[src/rtl/i2c_pkg.sv]
// rtl/i2c_pkg.sv - shared FSM state encoding and I2C field widths for the transaction arbiter
//
// Purpose: common definitions imported by i2c_txn_arbiter and its helpers.
//   ADDR_W / REG_W / DATA_W : widths of the slave address, register address and data fields
//   arb_state_t             : arbiter FSM states
package i2c_pkg;

  localparam int ADDR_W = 7;
  localparam int REG_W  = 8;
  localparam int DATA_W = 8;

  typedef enum logic [2:0] {
    SYNC      = 3'd0,
    IDLE      = 3'd1,
    ISSUE     = 3'd2,
    WAIT_BUSY = 3'd3,
    WAIT_DONE = 3'd4,
    FINISH    = 3'd5,
    FAIL      = 3'd6
  } arb_state_t;

endpackage

[src/rtl/i2c_txn_arbiter_rr_pick.sv]
// rtl/i2c_txn_arbiter_rr_pick.sv - combinational round-robin picker
//
// Purpose: choose the first set request bit searching upward from ptr+1, wrapping.
// Ports:
//   req  in   NUM_REQ  request vector
//   ptr  in   3        index of the previous winner (must be < NUM_REQ)
//   gnt  out  NUM_REQ  one-hot winner (all zero when no request)
//   idx  out  3        index of the winner
//   any  out  1        at least one request is set
module rr_pick #(
  parameter int NUM_REQ = 4
) (
  input  logic [NUM_REQ-1:0] req,
  input  logic [2:0]         ptr,
  output logic [NUM_REQ-1:0] gnt,
  output logic [2:0]         idx,
  output logic               any
);

  logic [7:0] req8;

  assign req8 = 8'(req);

  function automatic logic [2:0] wrap_idx(input logic [2:0] base, input int off);
    int s;
    s = int'(base) + off;
    if (s >= NUM_REQ) s = s - NUM_REQ;
    return 3'(s);
  endfunction

  // Offsets 1..NUM_REQ visit ptr+1 first and ptr itself last, so the
  // previous winner only wins again when nobody else is asking.
  always_comb begin
    idx = '0;
    any = 1'b0;
    for (int k = 1; k <= NUM_REQ; k++) begin
      if (!any && req8[wrap_idx(ptr, k)]) begin
        any = 1'b1;
        idx = wrap_idx(ptr, k);
      end
    end
  end

  always_comb begin
    gnt = '0;
    for (int i = 0; i < NUM_REQ; i++) begin
      gnt[i] = any && (idx == 3'(i));
    end
  end

endmodule

[src/rtl/i2c_txn_arbiter.sv]
// rtl/i2c_txn_arbiter.sv - round-robin arbiter sharing one I2C master between requesters
//
// Purpose: pick a requester, latch its transaction onto the master, pulse en once,
//   follow busy to completion and report done (with read data) or err on timeout.
// Ports:
//   clock, reset_n           clock and asynchronous active-low reset
//   req, req_rw              per-requester level request and direction (1 = read)
//   req_addr/addr2/dataW     packed per-requester fields, slice i at [W*i +: W]
//   gnt, done, err           one-hot single-cycle pulses back to the requesters
//   rd_data, owner           last read result and current/last owner index
//   mst_en/rw/addr/addr2/dataW  command to the master (en is a single-cycle pulse)
//   mst_dataR, mst_busy      status from the master
module i2c_txn_arbiter
  import i2c_pkg::*;
#(
  parameter int NUM_REQ       = 4,
  parameter int START_TIMEOUT = 1000,
  parameter int TXN_TIMEOUT   = 200000
) (
  input  logic                      clock,
  input  logic                      reset_n,
  input  logic [NUM_REQ-1:0]        req,
  input  logic [NUM_REQ-1:0]        req_rw,
  input  logic [ADDR_W*NUM_REQ-1:0] req_addr,
  input  logic [REG_W*NUM_REQ-1:0]  req_addr2,
  input  logic [DATA_W*NUM_REQ-1:0] req_dataW,
  output logic [NUM_REQ-1:0]        gnt,
  output logic [NUM_REQ-1:0]        done,
  output logic [NUM_REQ-1:0]        err,
  output logic [DATA_W-1:0]         rd_data,
  output logic [2:0]                owner,
  output logic                      mst_en,
  output logic                      mst_rw,
  output logic [ADDR_W-1:0]         mst_addr,
  output logic [REG_W-1:0]          mst_addr2,
  output logic [DATA_W-1:0]         mst_dataW,
  input  logic [DATA_W-1:0]         mst_dataR,
  input  logic                      mst_busy
);

  localparam int TW = $clog2(TXN_TIMEOUT + 1);

  arb_state_t         state, state_d;
  logic [TW-1:0]      timer;
  logic [2:0]         ptr;

  logic [NUM_REQ-1:0] pick_oh;
  logic [2:0]         pick_idx;
  logic               pick_any;

  logic [NUM_REQ-1:0] own_oh;
  logic [NUM_REQ-1:0] gnt_d, done_d, err_d;
  logic               en_d;
  logic               latch;

  // Fields unpacked into fixed 8-entry tables so the 3-bit winner index
  // selects them directly for any NUM_REQ; unused entries read as zero.
  logic [7:0]        rw8;
  logic [ADDR_W-1:0] addr_a  [8];
  logic [REG_W-1:0]  addr2_a [8];
  logic [DATA_W-1:0] dataw_a [8];

  for (genvar g = 0; g < 8; g++) begin : g_slice
    if (g < NUM_REQ) begin : g_used
      assign rw8[g]     = req_rw[g];
      assign addr_a[g]  = req_addr[ADDR_W*g +: ADDR_W];
      assign addr2_a[g] = req_addr2[REG_W*g +: REG_W];
      assign dataw_a[g] = req_dataW[DATA_W*g +: DATA_W];
    end else begin : g_unused
      assign rw8[g]     = 1'b0;
      assign addr_a[g]  = '0;
      assign addr2_a[g] = '0;
      assign dataw_a[g] = '0;
    end
  end

  rr_pick #(.NUM_REQ(NUM_REQ)) u_pick (
    .req (req),
    .ptr (ptr),
    .gnt (pick_oh),
    .idx (pick_idx),
    .any (pick_any)
  );

  always_comb begin
    own_oh = '0;
    for (int i = 0; i < NUM_REQ; i++) begin
      own_oh[i] = (owner == 3'(i));
    end
  end

  always_ff @(posedge clock or negedge reset_n) begin
    if (!reset_n) state <= SYNC;
    else          state <= state_d;
  end

  always_comb begin
    state_d = state;
    gnt_d   = '0;
    done_d  = '0;
    err_d   = '0;
    en_d    = 1'b0;
    latch   = 1'b0;
    case (state)
      SYNC: begin
        // The master is never reset, so wait for it to be quiet first.
        if (!mst_busy) state_d = IDLE;
      end
      IDLE: begin
        if (!mst_busy && pick_any) begin
          gnt_d   = pick_oh;
          latch   = 1'b1;
          state_d = ISSUE;
        end
      end
      ISSUE: begin
        en_d    = 1'b1;
        state_d = WAIT_BUSY;
      end
      WAIT_BUSY: begin
        if (mst_busy)                            state_d = WAIT_DONE;
        else if (timer >= TW'(START_TIMEOUT))    state_d = FAIL;
      end
      WAIT_DONE: begin
        if (!mst_busy)                           state_d = FINISH;
        else if (timer >= TW'(TXN_TIMEOUT))      state_d = FAIL;
      end
      FINISH: begin
        done_d  = own_oh;
        state_d = IDLE;
      end
      FAIL: begin
        // Back through SYNC so a hung transfer drains before the next grant.
        err_d   = own_oh;
        state_d = SYNC;
      end
      default: state_d = SYNC;
    endcase
  end

  // All requester-facing pulses are registered, which puts gnt in the
  // ISSUE cycle and mst_en exactly one cycle after it.
  always_ff @(posedge clock or negedge reset_n) begin
    if (!reset_n) begin
      timer     <= '0;
      ptr       <= 3'(NUM_REQ - 1);
      owner     <= '0;
      gnt       <= '0;
      done      <= '0;
      err       <= '0;
      rd_data   <= '0;
      mst_en    <= 1'b0;
      mst_rw    <= 1'b0;
      mst_addr  <= '0;
      mst_addr2 <= '0;
      mst_dataW <= '0;
    end else begin
      gnt    <= gnt_d;
      done   <= done_d;
      err    <= err_d;
      mst_en <= en_d;

      if (state_d != state)   timer <= '0;
      else if (timer != '1)   timer <= timer + 1'b1;

      if (latch) begin
        owner     <= pick_idx;
        ptr       <= pick_idx;
        mst_rw    <= rw8[pick_idx];
        mst_addr  <= addr_a[pick_idx];
        mst_addr2 <= addr2_a[pick_idx];
        mst_dataW <= dataw_a[pick_idx];
      end

      if (state == FINISH && mst_rw) rd_data <= mst_dataR;
    end
  end

endmodule
[config.mk]
export PLATFORM = ihp-sg13g2
export DESIGN_NAME = i2c_txn_arbiter
export DESIGN_NICKNAME = d
export VERILOG_FILES = /design/src/rtl/i2c_pkg.sv /design/src/rtl/i2c_txn_arbiter_rr_pick.sv /design/src/rtl/i2c_txn_arbiter.sv
export SDC_FILE = /design/constraint.sdc
export NUM_CORES = 1
export LEC_CHECK = 0
export BUFFER_PORTS_ARGS = -buffer_cell sg13g2_buf_2
export CAP_MARGIN = 30
export CORE_ASPECT_RATIO = 2
export CORE_UTILIZATION = 50
export CTS_CLUSTER_DIAMETER = 30
export DETAILED_ROUTE_END_ITERATION = 6
export HOLD_SLACK_MARGIN = 0.03
export PLACE_DENSITY = 0.9
export SLEW_MARGIN = 30
export SYNTH_ARGS = -nofsm -noshare
export SYNTH_HDL_FRONTEND = slang
export SYNTH_SLANG_ARGS = --single-unit
export TNS_END_PERCENT = 50
[constraint.sdc]
create_clock -name clock -period 1.5 [get_ports clock]
set_clock_uncertainty 0.1 [all_clocks]
set_input_delay 0.075 -clock clock [delete_from_list [all_inputs] [get_ports clock]]
set_output_delay 0.075 -clock clock [all_outputs]
set_load 0.05 [all_outputs]
==> results of run 1 <==
[power by group through the flow]
stage	combinational [mW]	sequential [mW]	clock, mW
final	3.16	3.61	2.28
after floorplan	1.47	4.33	0
after detailed placement	2.95	3.60	0
after global placement	2.89	3.58	0
after global routing	3.30	3.67	2.37
after CTS	3.05	3.59	2.29
[kinds of logic (layout without fill, tap and decap cells)]
logic type	Yosys count	in the layout	share of synthesized area
compound gates	33	33	0.0499
mux	58	58	0.229
buf+inv	33	303	0.0524
other cells	1	1	0.00109
xor+xnor	7	7	0.0152
simple gates	102	102	0.139
flops	70	70	0.513
[final timing paths]
check                                startpoint                       end  slack (ns)  cells past startpoint
max                                    mst_busy  mst_addr2[4]$_DFFE_PN0P_        0.03                      6
min                                req_addr[16]   mst_addr[2]$_DFFE_PN0P_        0.04                      3
max reg2reg                  state[1]$_DFF_PN0_  mst_addr2[4]$_DFFE_PN0P_        0.04                      4
min reg2reg                timer[2]$_DFFE_PN0P_      timer[2]$_DFFE_PN0P_        0.20                      2
max in group asynchronous               reset_n      timer[9]$_DFFE_PN0P_        0.55                      4
min in group asynchronous               reset_n   mst_addr[5]$_DFFE_PN0P_        0.39                      3
[placed cells by master (no fill, tap or decap), types with 16 or more instances in the layout]
cell,instances
buf_2,162
dfrbpq_1,69
dlygate4sd3_1,66
mux2_1,34
nor2_1,29
buf_1,29
inv_1,25
mux4_1,24
nand2_1,17
buf_16,16
[flip-flops by register name (all words and copies together), names as in the netlist]
| signal | cells |
|---|---|
| done | 4 |
| err | 4 |
| gnt | 4 |
| mst_addr | 7 |
| mst_addr2 | 8 |
| mst_dataW | 8 |
| mst_en | 1 |
| mst_rw | 1 |
| owner | 2 |
| ptr | 2 |
| rd_data | 8 |
| state | 3 |
| timer | 18 |
[per-layer routing]
metal,GRT usage,vias up
Metal5,0,-
Metal4,0.0103,2
Metal3,0.120,219
Metal2,0.354,1763
Metal1,-,1721
[final cells by class]
class                      count  area (um2)  area share
clock buffer                  17         749      0.0746
clock inverter                10        54.4     0.00542
inverter                      15        81.6     0.00812
multi-input combinational    200        2900       0.289
sequential                    70        3430       0.341
tie                            1        7.26    0.000722
timing repair buffer         261        2830       0.281
[stage by stage]
step           utilization  worst slack (ns)  setup TNS (ns)
2_1_floorplan            -             0.247               0
3_3_place_gp         0.632             0.153               0
3_5_place_dp         0.632            0.0868               0
4_1_cts              0.772            0.0891               0
5_1_grt              0.780           -0.0123         -0.0155
6_report             0.780            0.0277               0
[worst max-delay path: stages]
cell	delay, ns
dlygate4sd3_1	0.36
buf_2	0.10
nor4_1	0.23
and2_1	0.23
buf_1	0.27
mux2_1	0.26
[repair_timing]
| action | in CTS | in global routing |
|---|---|---|
| setup buffers | 0 | 2 |
| endpoints found under the setup margin | 0 | 15 |
| hold buffers | 61 | 5 |
| hold endpoints to repair | 32 | 5 |
| resized for setup | 0 | 4 |
==> run metrics, run 1 <==
CTS sink cnt=70; n_diodes=0; Crit Path Max Fanout=8; drc violations=0; Synthesized Nets=around 420; Critical Path RT=roughly 1.6 ns; DP Area=between 8000 and 9000 um2; RSZ-0062 raised after global routing=yes; drt initial violations=310; die width=between 100 and 150 um; max-fanout violation count=1; Fill cells=around 470; Final Cell Area=~10000 um2; Global Route Usage Sum=0.113; number of global-route vias before repair=approximately 3500; MaxCap Viol Count=0; sw frac=0.297; Netlist cell types=32; Worst-path clk slew=approximately 0.03 ns; Seq/Total Area, Yosys=0.513; period utilization=0.982; routed vias=roughly 3700; Hold Slack=0.0381 ns; P_int=~6.4 mW; combinational power share=0.349; final count of pins violating max slew=0; failing checks=max-fanout violations; PortBufs=157; die height=~200 um; CTS H-tree lvls=4; status=finished, violations left; Tap Count=0; Routed Antenna Nets=0; synthesized area=between 6000 and 7000 um2; Core Area=~13000 um2; CP Launch Type=primary input; Final Hold Viols=0; Worst Tran Pin Value=~0.32 ns; largest net degree at the start of global routing=17; Nets=~680; drt via density=between 6 and 7; TritonCTS clock tree=built; Initial Utilization=0.519; Initial DRT Pass Iterations=4; dpl cells=479; GR Overflow Total=0; clock root cell=buf_8; clock tree buffer depth=2; type of the most critical hold path=primary input to flop; Synth top cells by count=dfrbpq_1, mux2_1, nor2_1, mux4_1, nand2_1; leakage power=between 200 and 300 nW; yosys warns=1; VDD IR max=between 0.01 and 0.015 V; post-synth top area share=0.513; clock network fraction of total power=0.252; post-DP HPWL=13100 um; initial antenna violation count=0; top routing layer in use=Metal5; dominant cell type by area after synthesis=dfrbpq_1; crit end category=flop; Main synth FF type=dfrbpq_1; f_max=slightly below 0.7 GHz; P&R area growth vs syn=50.3%; pwr/cell area=between 900 and 1000 nW/um2; synth top area cells=dfrbpq_1, mux4_1, mux2_1; Mapped Cells=roughly 300; Worst-Skew Late Latency=about 0.3 ns; wire per inst=~34 um; Final Wtd Congestion=just under 0.6; synthesized flop and latch total=70; count of final setup violators=0; Cell Rows=42; sequential share of power=0.399; die footprint=around 23000 um2; CTS buffer count=17; post-layout min period=roughly 1.5 ns; total power=between 9 and 10 mW; share of cells above drive strength 1=0.333; Mean Syn Cell Area=roughly 22 um2; Metal3 wire length=approximately 6000 um; I/O pins=about 160; Metal4 routed WL=around 1600 um; cell with the most instances after synthesis=dfrbpq_1; Worst Path Class, Setup=primary input to flop; WL final=between 15000 and 20000 um; Critical Path AT=1.53 ns; first-pass GRT wire length=between 20000 and 30000 um; Rel. slew slack=0.872; Metal2 wire length=12000 um; Layout Cells excl Fill=~570; Psw=2.69 mW
Note: power is estimated with default switching activity, not from simulation.
==> run 2: changes to the inputs <==
--- a/config.mk
+++ b/config.mk
@@ -12,7 +12,7 @@
 export CTS_CLUSTER_DIAMETER = 30
 export DETAILED_ROUTE_END_ITERATION = 6
 export HOLD_SLACK_MARGIN = 0.03
-export PLACE_DENSITY = 0.9
+export PLACE_DENSITY = 0.84
 export SLEW_MARGIN = 30
 export SYNTH_ARGS = -nofsm -noshare
 export SYNTH_HDL_FRONTEND = slang
==> run metrics, run 2 (synthesis results as in run 1) <==
Worst-Skew Late Latency=about 0.30 ns; Tap Count=0; CTS buffer count=17; Nets=roughly 700; Crit path largest cell delay=roughly 0.27 ns; die height=199 um; Cell Rows=42; Worst Path Class, Setup=flop to flop; count of final setup violators=6; Initial DRT Pass Iterations=4; first-pass GRT wire length=33200 um; CTS sink cnt=70; RSZ-0062 raised after global routing=yes; Rel. slew slack=0.890; sw frac=0.317; n_diodes=0; Worst-path clk slew=roughly 0.030 ns; Core Area=~13000 um2; final count of pins violating max slew=0; worst path bufs/invs=1; PortBufs=about 160; Metal2 wire length=roughly 12000 um; Worst Tran Pin Value=roughly 0.28 ns; WL final=25400 um; f_max=about 0.64 GHz; most frequent cells in the layout=buf_2, dlygate4sd3_1, dfrbpq_1, mux2_1, nor2_1; Worst path top cell family by delay=multiplexers; Global Route Usage Sum=0.138; Psw=slightly below 3 mW; clock root cell=buf_8; end of the worst register-to-register path=mst_dataW[1]$_DFFE_PN0P_; Final WS setup=-0.0510 ns; final core occ=0.814; P&R area growth vs syn=56.8%; CTS H-tree lvls=4; combinational power share=0.362; clock tree buffer depth=2; share of cells above drive strength 1=0.336; Final Cell Area=around 10000 um2; period utilization=1.03; crit-path cells=nand2_1 -> a21oi_1 -> and2_2 -> buf_8 -> mux4_1 -> mux2_1; Initial Utilization=0.519; leakage power=around 270 nW; post-layout min period=roughly 1.6 ns; VDD IR max=between 0.007 and 0.008 V; Routed Antenna Nets=0; TritonCTS clock tree=built; hold endpoint=mst_addr[1]$_DFFE_PN0P_; CP Launch Type=flop; wire per inst=between 40 and 50 um; max reg flops=18; sequential share of power=0.390; Crit Path Max Fanout=8; die width=roughly 120 um; drt initial violations=395; largest net degree at the start of global routing=17; DP Area=a little over 8000 um2; FF-to-FF setup slack=-0.05 ns; max-fanout violation count=1; number of global-route vias before repair=between 3000 and 4000; slowest CP cell=mux4_1; MaxCap Viol Count=0; Reg-to-Reg Start=ptr[0]$_DFFE_PN1P_; Critical Path RT=roughly 1.6 ns; Hold Path Depth=3; most common cell after layout, fill and taps aside=buf_2; HP Start=req_addr[8]; Biggest register=timer; GR Overflow Total=0; total power=9.39 mW; type of the most critical hold path=primary input to flop; post-DP HPWL=between 10000 and 15000 um; Metal4 routed WL=between 4000 and 5000 um; P_int=roughly 6.4 mW; dpl cells=about 480; R2R cell count=6; Final Wtd Congestion=between 0.6 and 0.7; failing checks=max-fanout violations, negative setup slack; clock network fraction of total power=0.248; drc violations=0; status=finished, violations left; Layout Cells excl Fill=598; initial antenna violation count=0; crit end category=flop; routed vias=~4200; die footprint=23200 um2; I/O pins=roughly 160; Critical Path AT=1.61 ns; top routing layer in use=Metal5; Metal3 wire length=about 8400 um; drt via density=7.10; Final Hold Viols=0; pwr/cell area=~900 nW/um2
run 2: area by class of cell:
type / count / area, um2
inverters: 15 / 81.6
clock inverters: 10 / 54.4
fillers: 388 / 2400
repair buffers: 285 / 3230
clock buffers: 17 / 749
tie cells: 1 / 7.26
multi-input cells: 200 / 2930
flip-flops and latches: 70 / 3430
run 2: tightest hold or removal path: stages:
cell,delay (ns)
buf_2,0.05
mux4_1,0.16
mux2_1,0.09
run 2: worst max-delay path by stage:
stage / from / end / slack [ns] / depth (start not counted)
CTS: timer[5]$_DFFE_PN0P_ / timer[13]$_DFFE_PN0P_ / 0.07 / 6
floorplan: ptr[1]$_DFFE_PN1P_ / mst_addr2[7]$_DFFE_PN0P_ / 0.25 / 7
finish: ptr[0]$_DFFE_PN1P_ / mst_dataW[1]$_DFFE_PN0P_ / -0.05 / 6
detailed placement: ptr[1]$_DFFE_PN1P_ / mst_dataW[5]$_DFFE_PN0P_ / 0.1 / 7
global route: timer[5]$_DFFE_PN0P_ / timer[13]$_DFFE_PN0P_ / -0.08 / 6
global placement: ptr[1]$_DFFE_PN1P_ / mst_dataW[4]$_DFFE_PN0P_ / 0.14 / 7
run 2: metal layers:
layer / track usage / up-vias
Metal1: - / 1770
Metal4: 0.0365 / 19
Metal5: 0 / -
Metal3: 0.157 / 418
Metal2: 0.396 / 2041
run 2: what timing repair did:
item,CTS,global route
resized for setup,0,12
setup buffers,0,6
endpoints found under the setup margin,0,41
hold endpoints to repair,36,3
hold buffers,85,3
run 2: per-stage QoR:
step,hold slack [ns],setup slack (ns),setup TNS (ns)
6_report,0.0431,-0.0510,-0.159
2_1_floorplan,0.0530,0.247,0
4_1_cts,0.0300,0.0719,0
5_1_grt,0.0109,-0.0847,-0.512
3_5_place_dp,0.164,0.0963,0
3_3_place_gp,0.159,0.138,0
run 2: power groups by stage:
stage               Combinational (mW)  Sequential (mW)  Clock, mW
finish                            3.40             3.66       2.33
global placement                  2.91             3.58          0
detailed placement                2.97             3.59          0
global route                      3.50             3.69       2.42
CTS                               3.12             3.57       2.29
floorplan                         1.47             4.33          0
==> run 3: changes to the inputs <==
--- a/config.mk
+++ b/config.mk
@@ -8,7 +8,7 @@
 export BUFFER_PORTS_ARGS = -buffer_cell sg13g2_buf_2
 export CAP_MARGIN = 30
 export CORE_ASPECT_RATIO = 2
-export CORE_UTILIZATION = 50
+export CORE_UTILIZATION = 51
 export CTS_CLUSTER_DIAMETER = 30
 export DETAILED_ROUTE_END_ITERATION = 6
 export HOLD_SLACK_MARGIN = 0.03
@@ -16,5 +16,6 @@
 export SLEW_MARGIN = 30
 export SYNTH_ARGS = -nofsm -noshare
 export SYNTH_HDL_FRONTEND = slang
+export SYNTH_HIERARCHICAL = 1
 export SYNTH_SLANG_ARGS = --single-unit
 export TNS_END_PERCENT = 50
==> run metrics, run 3 <==
hold endpoint=mst_dataW[1]$_DFFE_PN0P_; most frequent cells in the layout=buf_2, dfrbpq_1, dlygate4sd3_1, buf_1, inv_1; Core Area=around 13000 um2; Nets=roughly 800; drt via density=7.05; n_diodes=0; largest net degree at the start of global routing=17; Global Route Usage Sum=0.145; HP Start=req_dataW[9]; Metal3 wire length=around 10000 um; cell with the most instances after synthesis=dfrbpq_1; Mean Syn Cell Area=~19 um2; clock tree buffer depth=2; final core occ=0.827; sw frac=0.316; Biggest register=timer; WL final=roughly 26000 um; RSZ-0062 raised after global routing=yes; Netlist cell types=34; Crit path largest cell delay=around 0.25 ns; initial antenna violation count=0; Top cell by count, worst path=buf_8; dominant cell type by area after synthesis=dfrbpq_1; CTS H-tree lvls=4; type of the most critical hold path=primary input to flop; period utilization=1.11; drt initial violations=between 500 and 600; Metal2 wire length=between 10000 and 15000 um; Worst Tran Pin Value=around 0.33 ns; PortBufs=158; FF-to-FF setup slack=-0.17 ns; die footprint=~24000 um2; max reg flops=18; f_max=around 0.60 GHz; Cell Rows=43; post-DP HPWL=around 14000 um; total power=around 10 mW; Metal4 routed WL=just under 4000 um; Worst-Skew Late Latency=0.29 ns; final count of pins violating max slew=0; Rel. slew slack=0.868; Critical Path AT=1.73 ns; count of final setup violators=42; yosys warns=4; Worst-path clk slew=about 0.03 ns; combinational power share=0.429; GR Overflow Total=0; clock network fraction of total power=0.229; TritonCTS clock tree=built; P_int=approximately 7.1 mW; share of cells above drive strength 1=0.330; slowest CP cell=mux4_1; routed vias=4786; CTS sink cnt=between 70 and 80; first-pass GRT wire length=36400 um; Main synth FF type=dfrbpq_1; crit end category=flop; Mapped Cells=between 300 and 400; sequential share of power=0.342; Fill cells=388; die width=about 120 um; Final WS setup=-0.169 ns; Reg-to-Reg Start=ptr[0]$_DFFE_PN1P_; Hold Path Depth=4; R2R cell count=11; Crit Path Max Fanout=5; Psw=~3.3 mW; VDD IR max=0.0167 V; Worst Path Class, Setup=flop to flop; synthesized area=7070 um2; most common cell after layout, fill and taps aside=buf_2; MaxCap Viol Count=0; P&R area growth vs syn=57.1%; synth top area cells=dfrbpq_1, mux4_1, a22oi_1; Synthesized Nets=481; wire per inst=38.9 um; Synth top cells by count=dfrbpq_1, inv_1, and2_1, a22oi_1; clock root cell=buf_8; Final Wtd Congestion=roughly 0.68; failing checks=max-fanout violations, negative setup slack; CTS buffer count=17; pwr/cell area=933 nW/um2; Worst Setup SP=ptr[0]$_DFFE_PN1P_; number of global-route vias before repair=approximately 4500; end of the worst register-to-register path=mst_dataW[6]$_DFFE_PN0P_; max-fanout violation count=1; crit-path cells=inv_4 -> nand2b_2 -> nand2_2 -> nand3_1 -> and2_2 -> nor2_2 -> buf_8 -> buf_8 -> mux4_1 -> a22oi_1 -> inv_1; Tap Count=0; Hold Slack=~0.055 ns; CP Launch Type=flop; Initial Utilization=0.527; Routed Antenna Nets=0; top routing layer in use=Metal5; Critical Path RT=1.56 ns; die height=201 um; I/O pins=between 150 and 200; synthesized flop and latch total=71; post-layout min period=1.67 ns; leakage power=approximately 280 nW; status=finished, violations left; Initial DRT Pass Iterations=5; Seq/Total Area, Yosys=0.492; Final Hold Viols=0; post-synth top area share=0.492; drc violations=0
-- run 3: power groups by stage --
stage	Sequential, mW	Combinational, mW	Clock [mW]
2_1_floorplan	4.01	1.99	0
3_3_place_gp	3.47	3.64	0
3_5_place_dp	3.48	3.70	0
4_1_cts	3.48	3.90	2.34
5_1_grt	3.57	4.61	2.47
6_report	3.54	4.45	2.37
-- run 3: cell type report --
class                   count  area [um2]  area share
tie cells                   1        7.26    0.000654
clock buffers              23         793      0.0714
repair buffers            298        3370       0.304
inverters                  37         212      0.0191
flip-flops and latches     71        3480       0.314
multi-input cells         240        3180       0.287
clock inverters             9        49.0     0.00441
-- run 3: cells by family (layout without fill, tap and decap cells) --
group	Yosys count	count (layout)	share of synthesized area
AOI/OAI and AO/OA	66	66	0.0980
other	1	1	0.00103
xor gates and xnor gates	7	7	0.0144
DFF	71	71	0.492
and+or+nand+nor	131	131	0.174
buffers and inverters	58	367	0.0598
muxes	36	36	0.160
-- run 3: per-layer routing --
metal,up-vias,global-route usage
Metal5,-,0
Metal1,2016,-
Metal4,10,0.0326
Metal3,477,0.188
Metal2,2283,0.392
-- run 3: metrics by stage --
step,instances,setup WS (ns),instance area (um2),TNS [ns]
2_1_floorplan,370,0.0138,7110,0
3_3_place_gp,564,0.0146,8980,0
3_5_place_dp,564,-0.00923,8980,-0.0291
4_1_cts,665,0.000826,10900,0
5_1_grt,679,-0.226,11100,-6.77
6_report,679,-0.169,11100,-3.64
-- run 3: worst max path at each step --
stage / to / depth (start not counted)
after floorplan: mst_addr2[7]$_DFFE_PN0P_ / 10
after global placement: timer[13]$_DFFE_PN0P_ / 11
after detailed placement: timer[3]$_DFFE_PN0P_ / 11
after CTS: timer[8]$_DFFE_PN0P_ / 11
after global routing: mst_dataW[6]$_DFFE_PN0P_ / 11
final: mst_dataW[6]$_DFFE_PN0P_ / 11
-- run 3: repair_timing --
action	4_1_cts	5_1_grt
endpoints found under the setup margin	31	51
hold endpoints to repair	31	0
pin swaps	3	10
setup buffers	7	14
gates resized for setup	6	20
hold buffers	62	0
-- run 3: worst max-delay path: cells and delay by family, from the launching register on --
kind,cells,cell delay [ns]
simple gates,5,0.50
buf+inv,4,0.33
mux,1,0.25
flops,1,0.20
compound gates,1,0.15
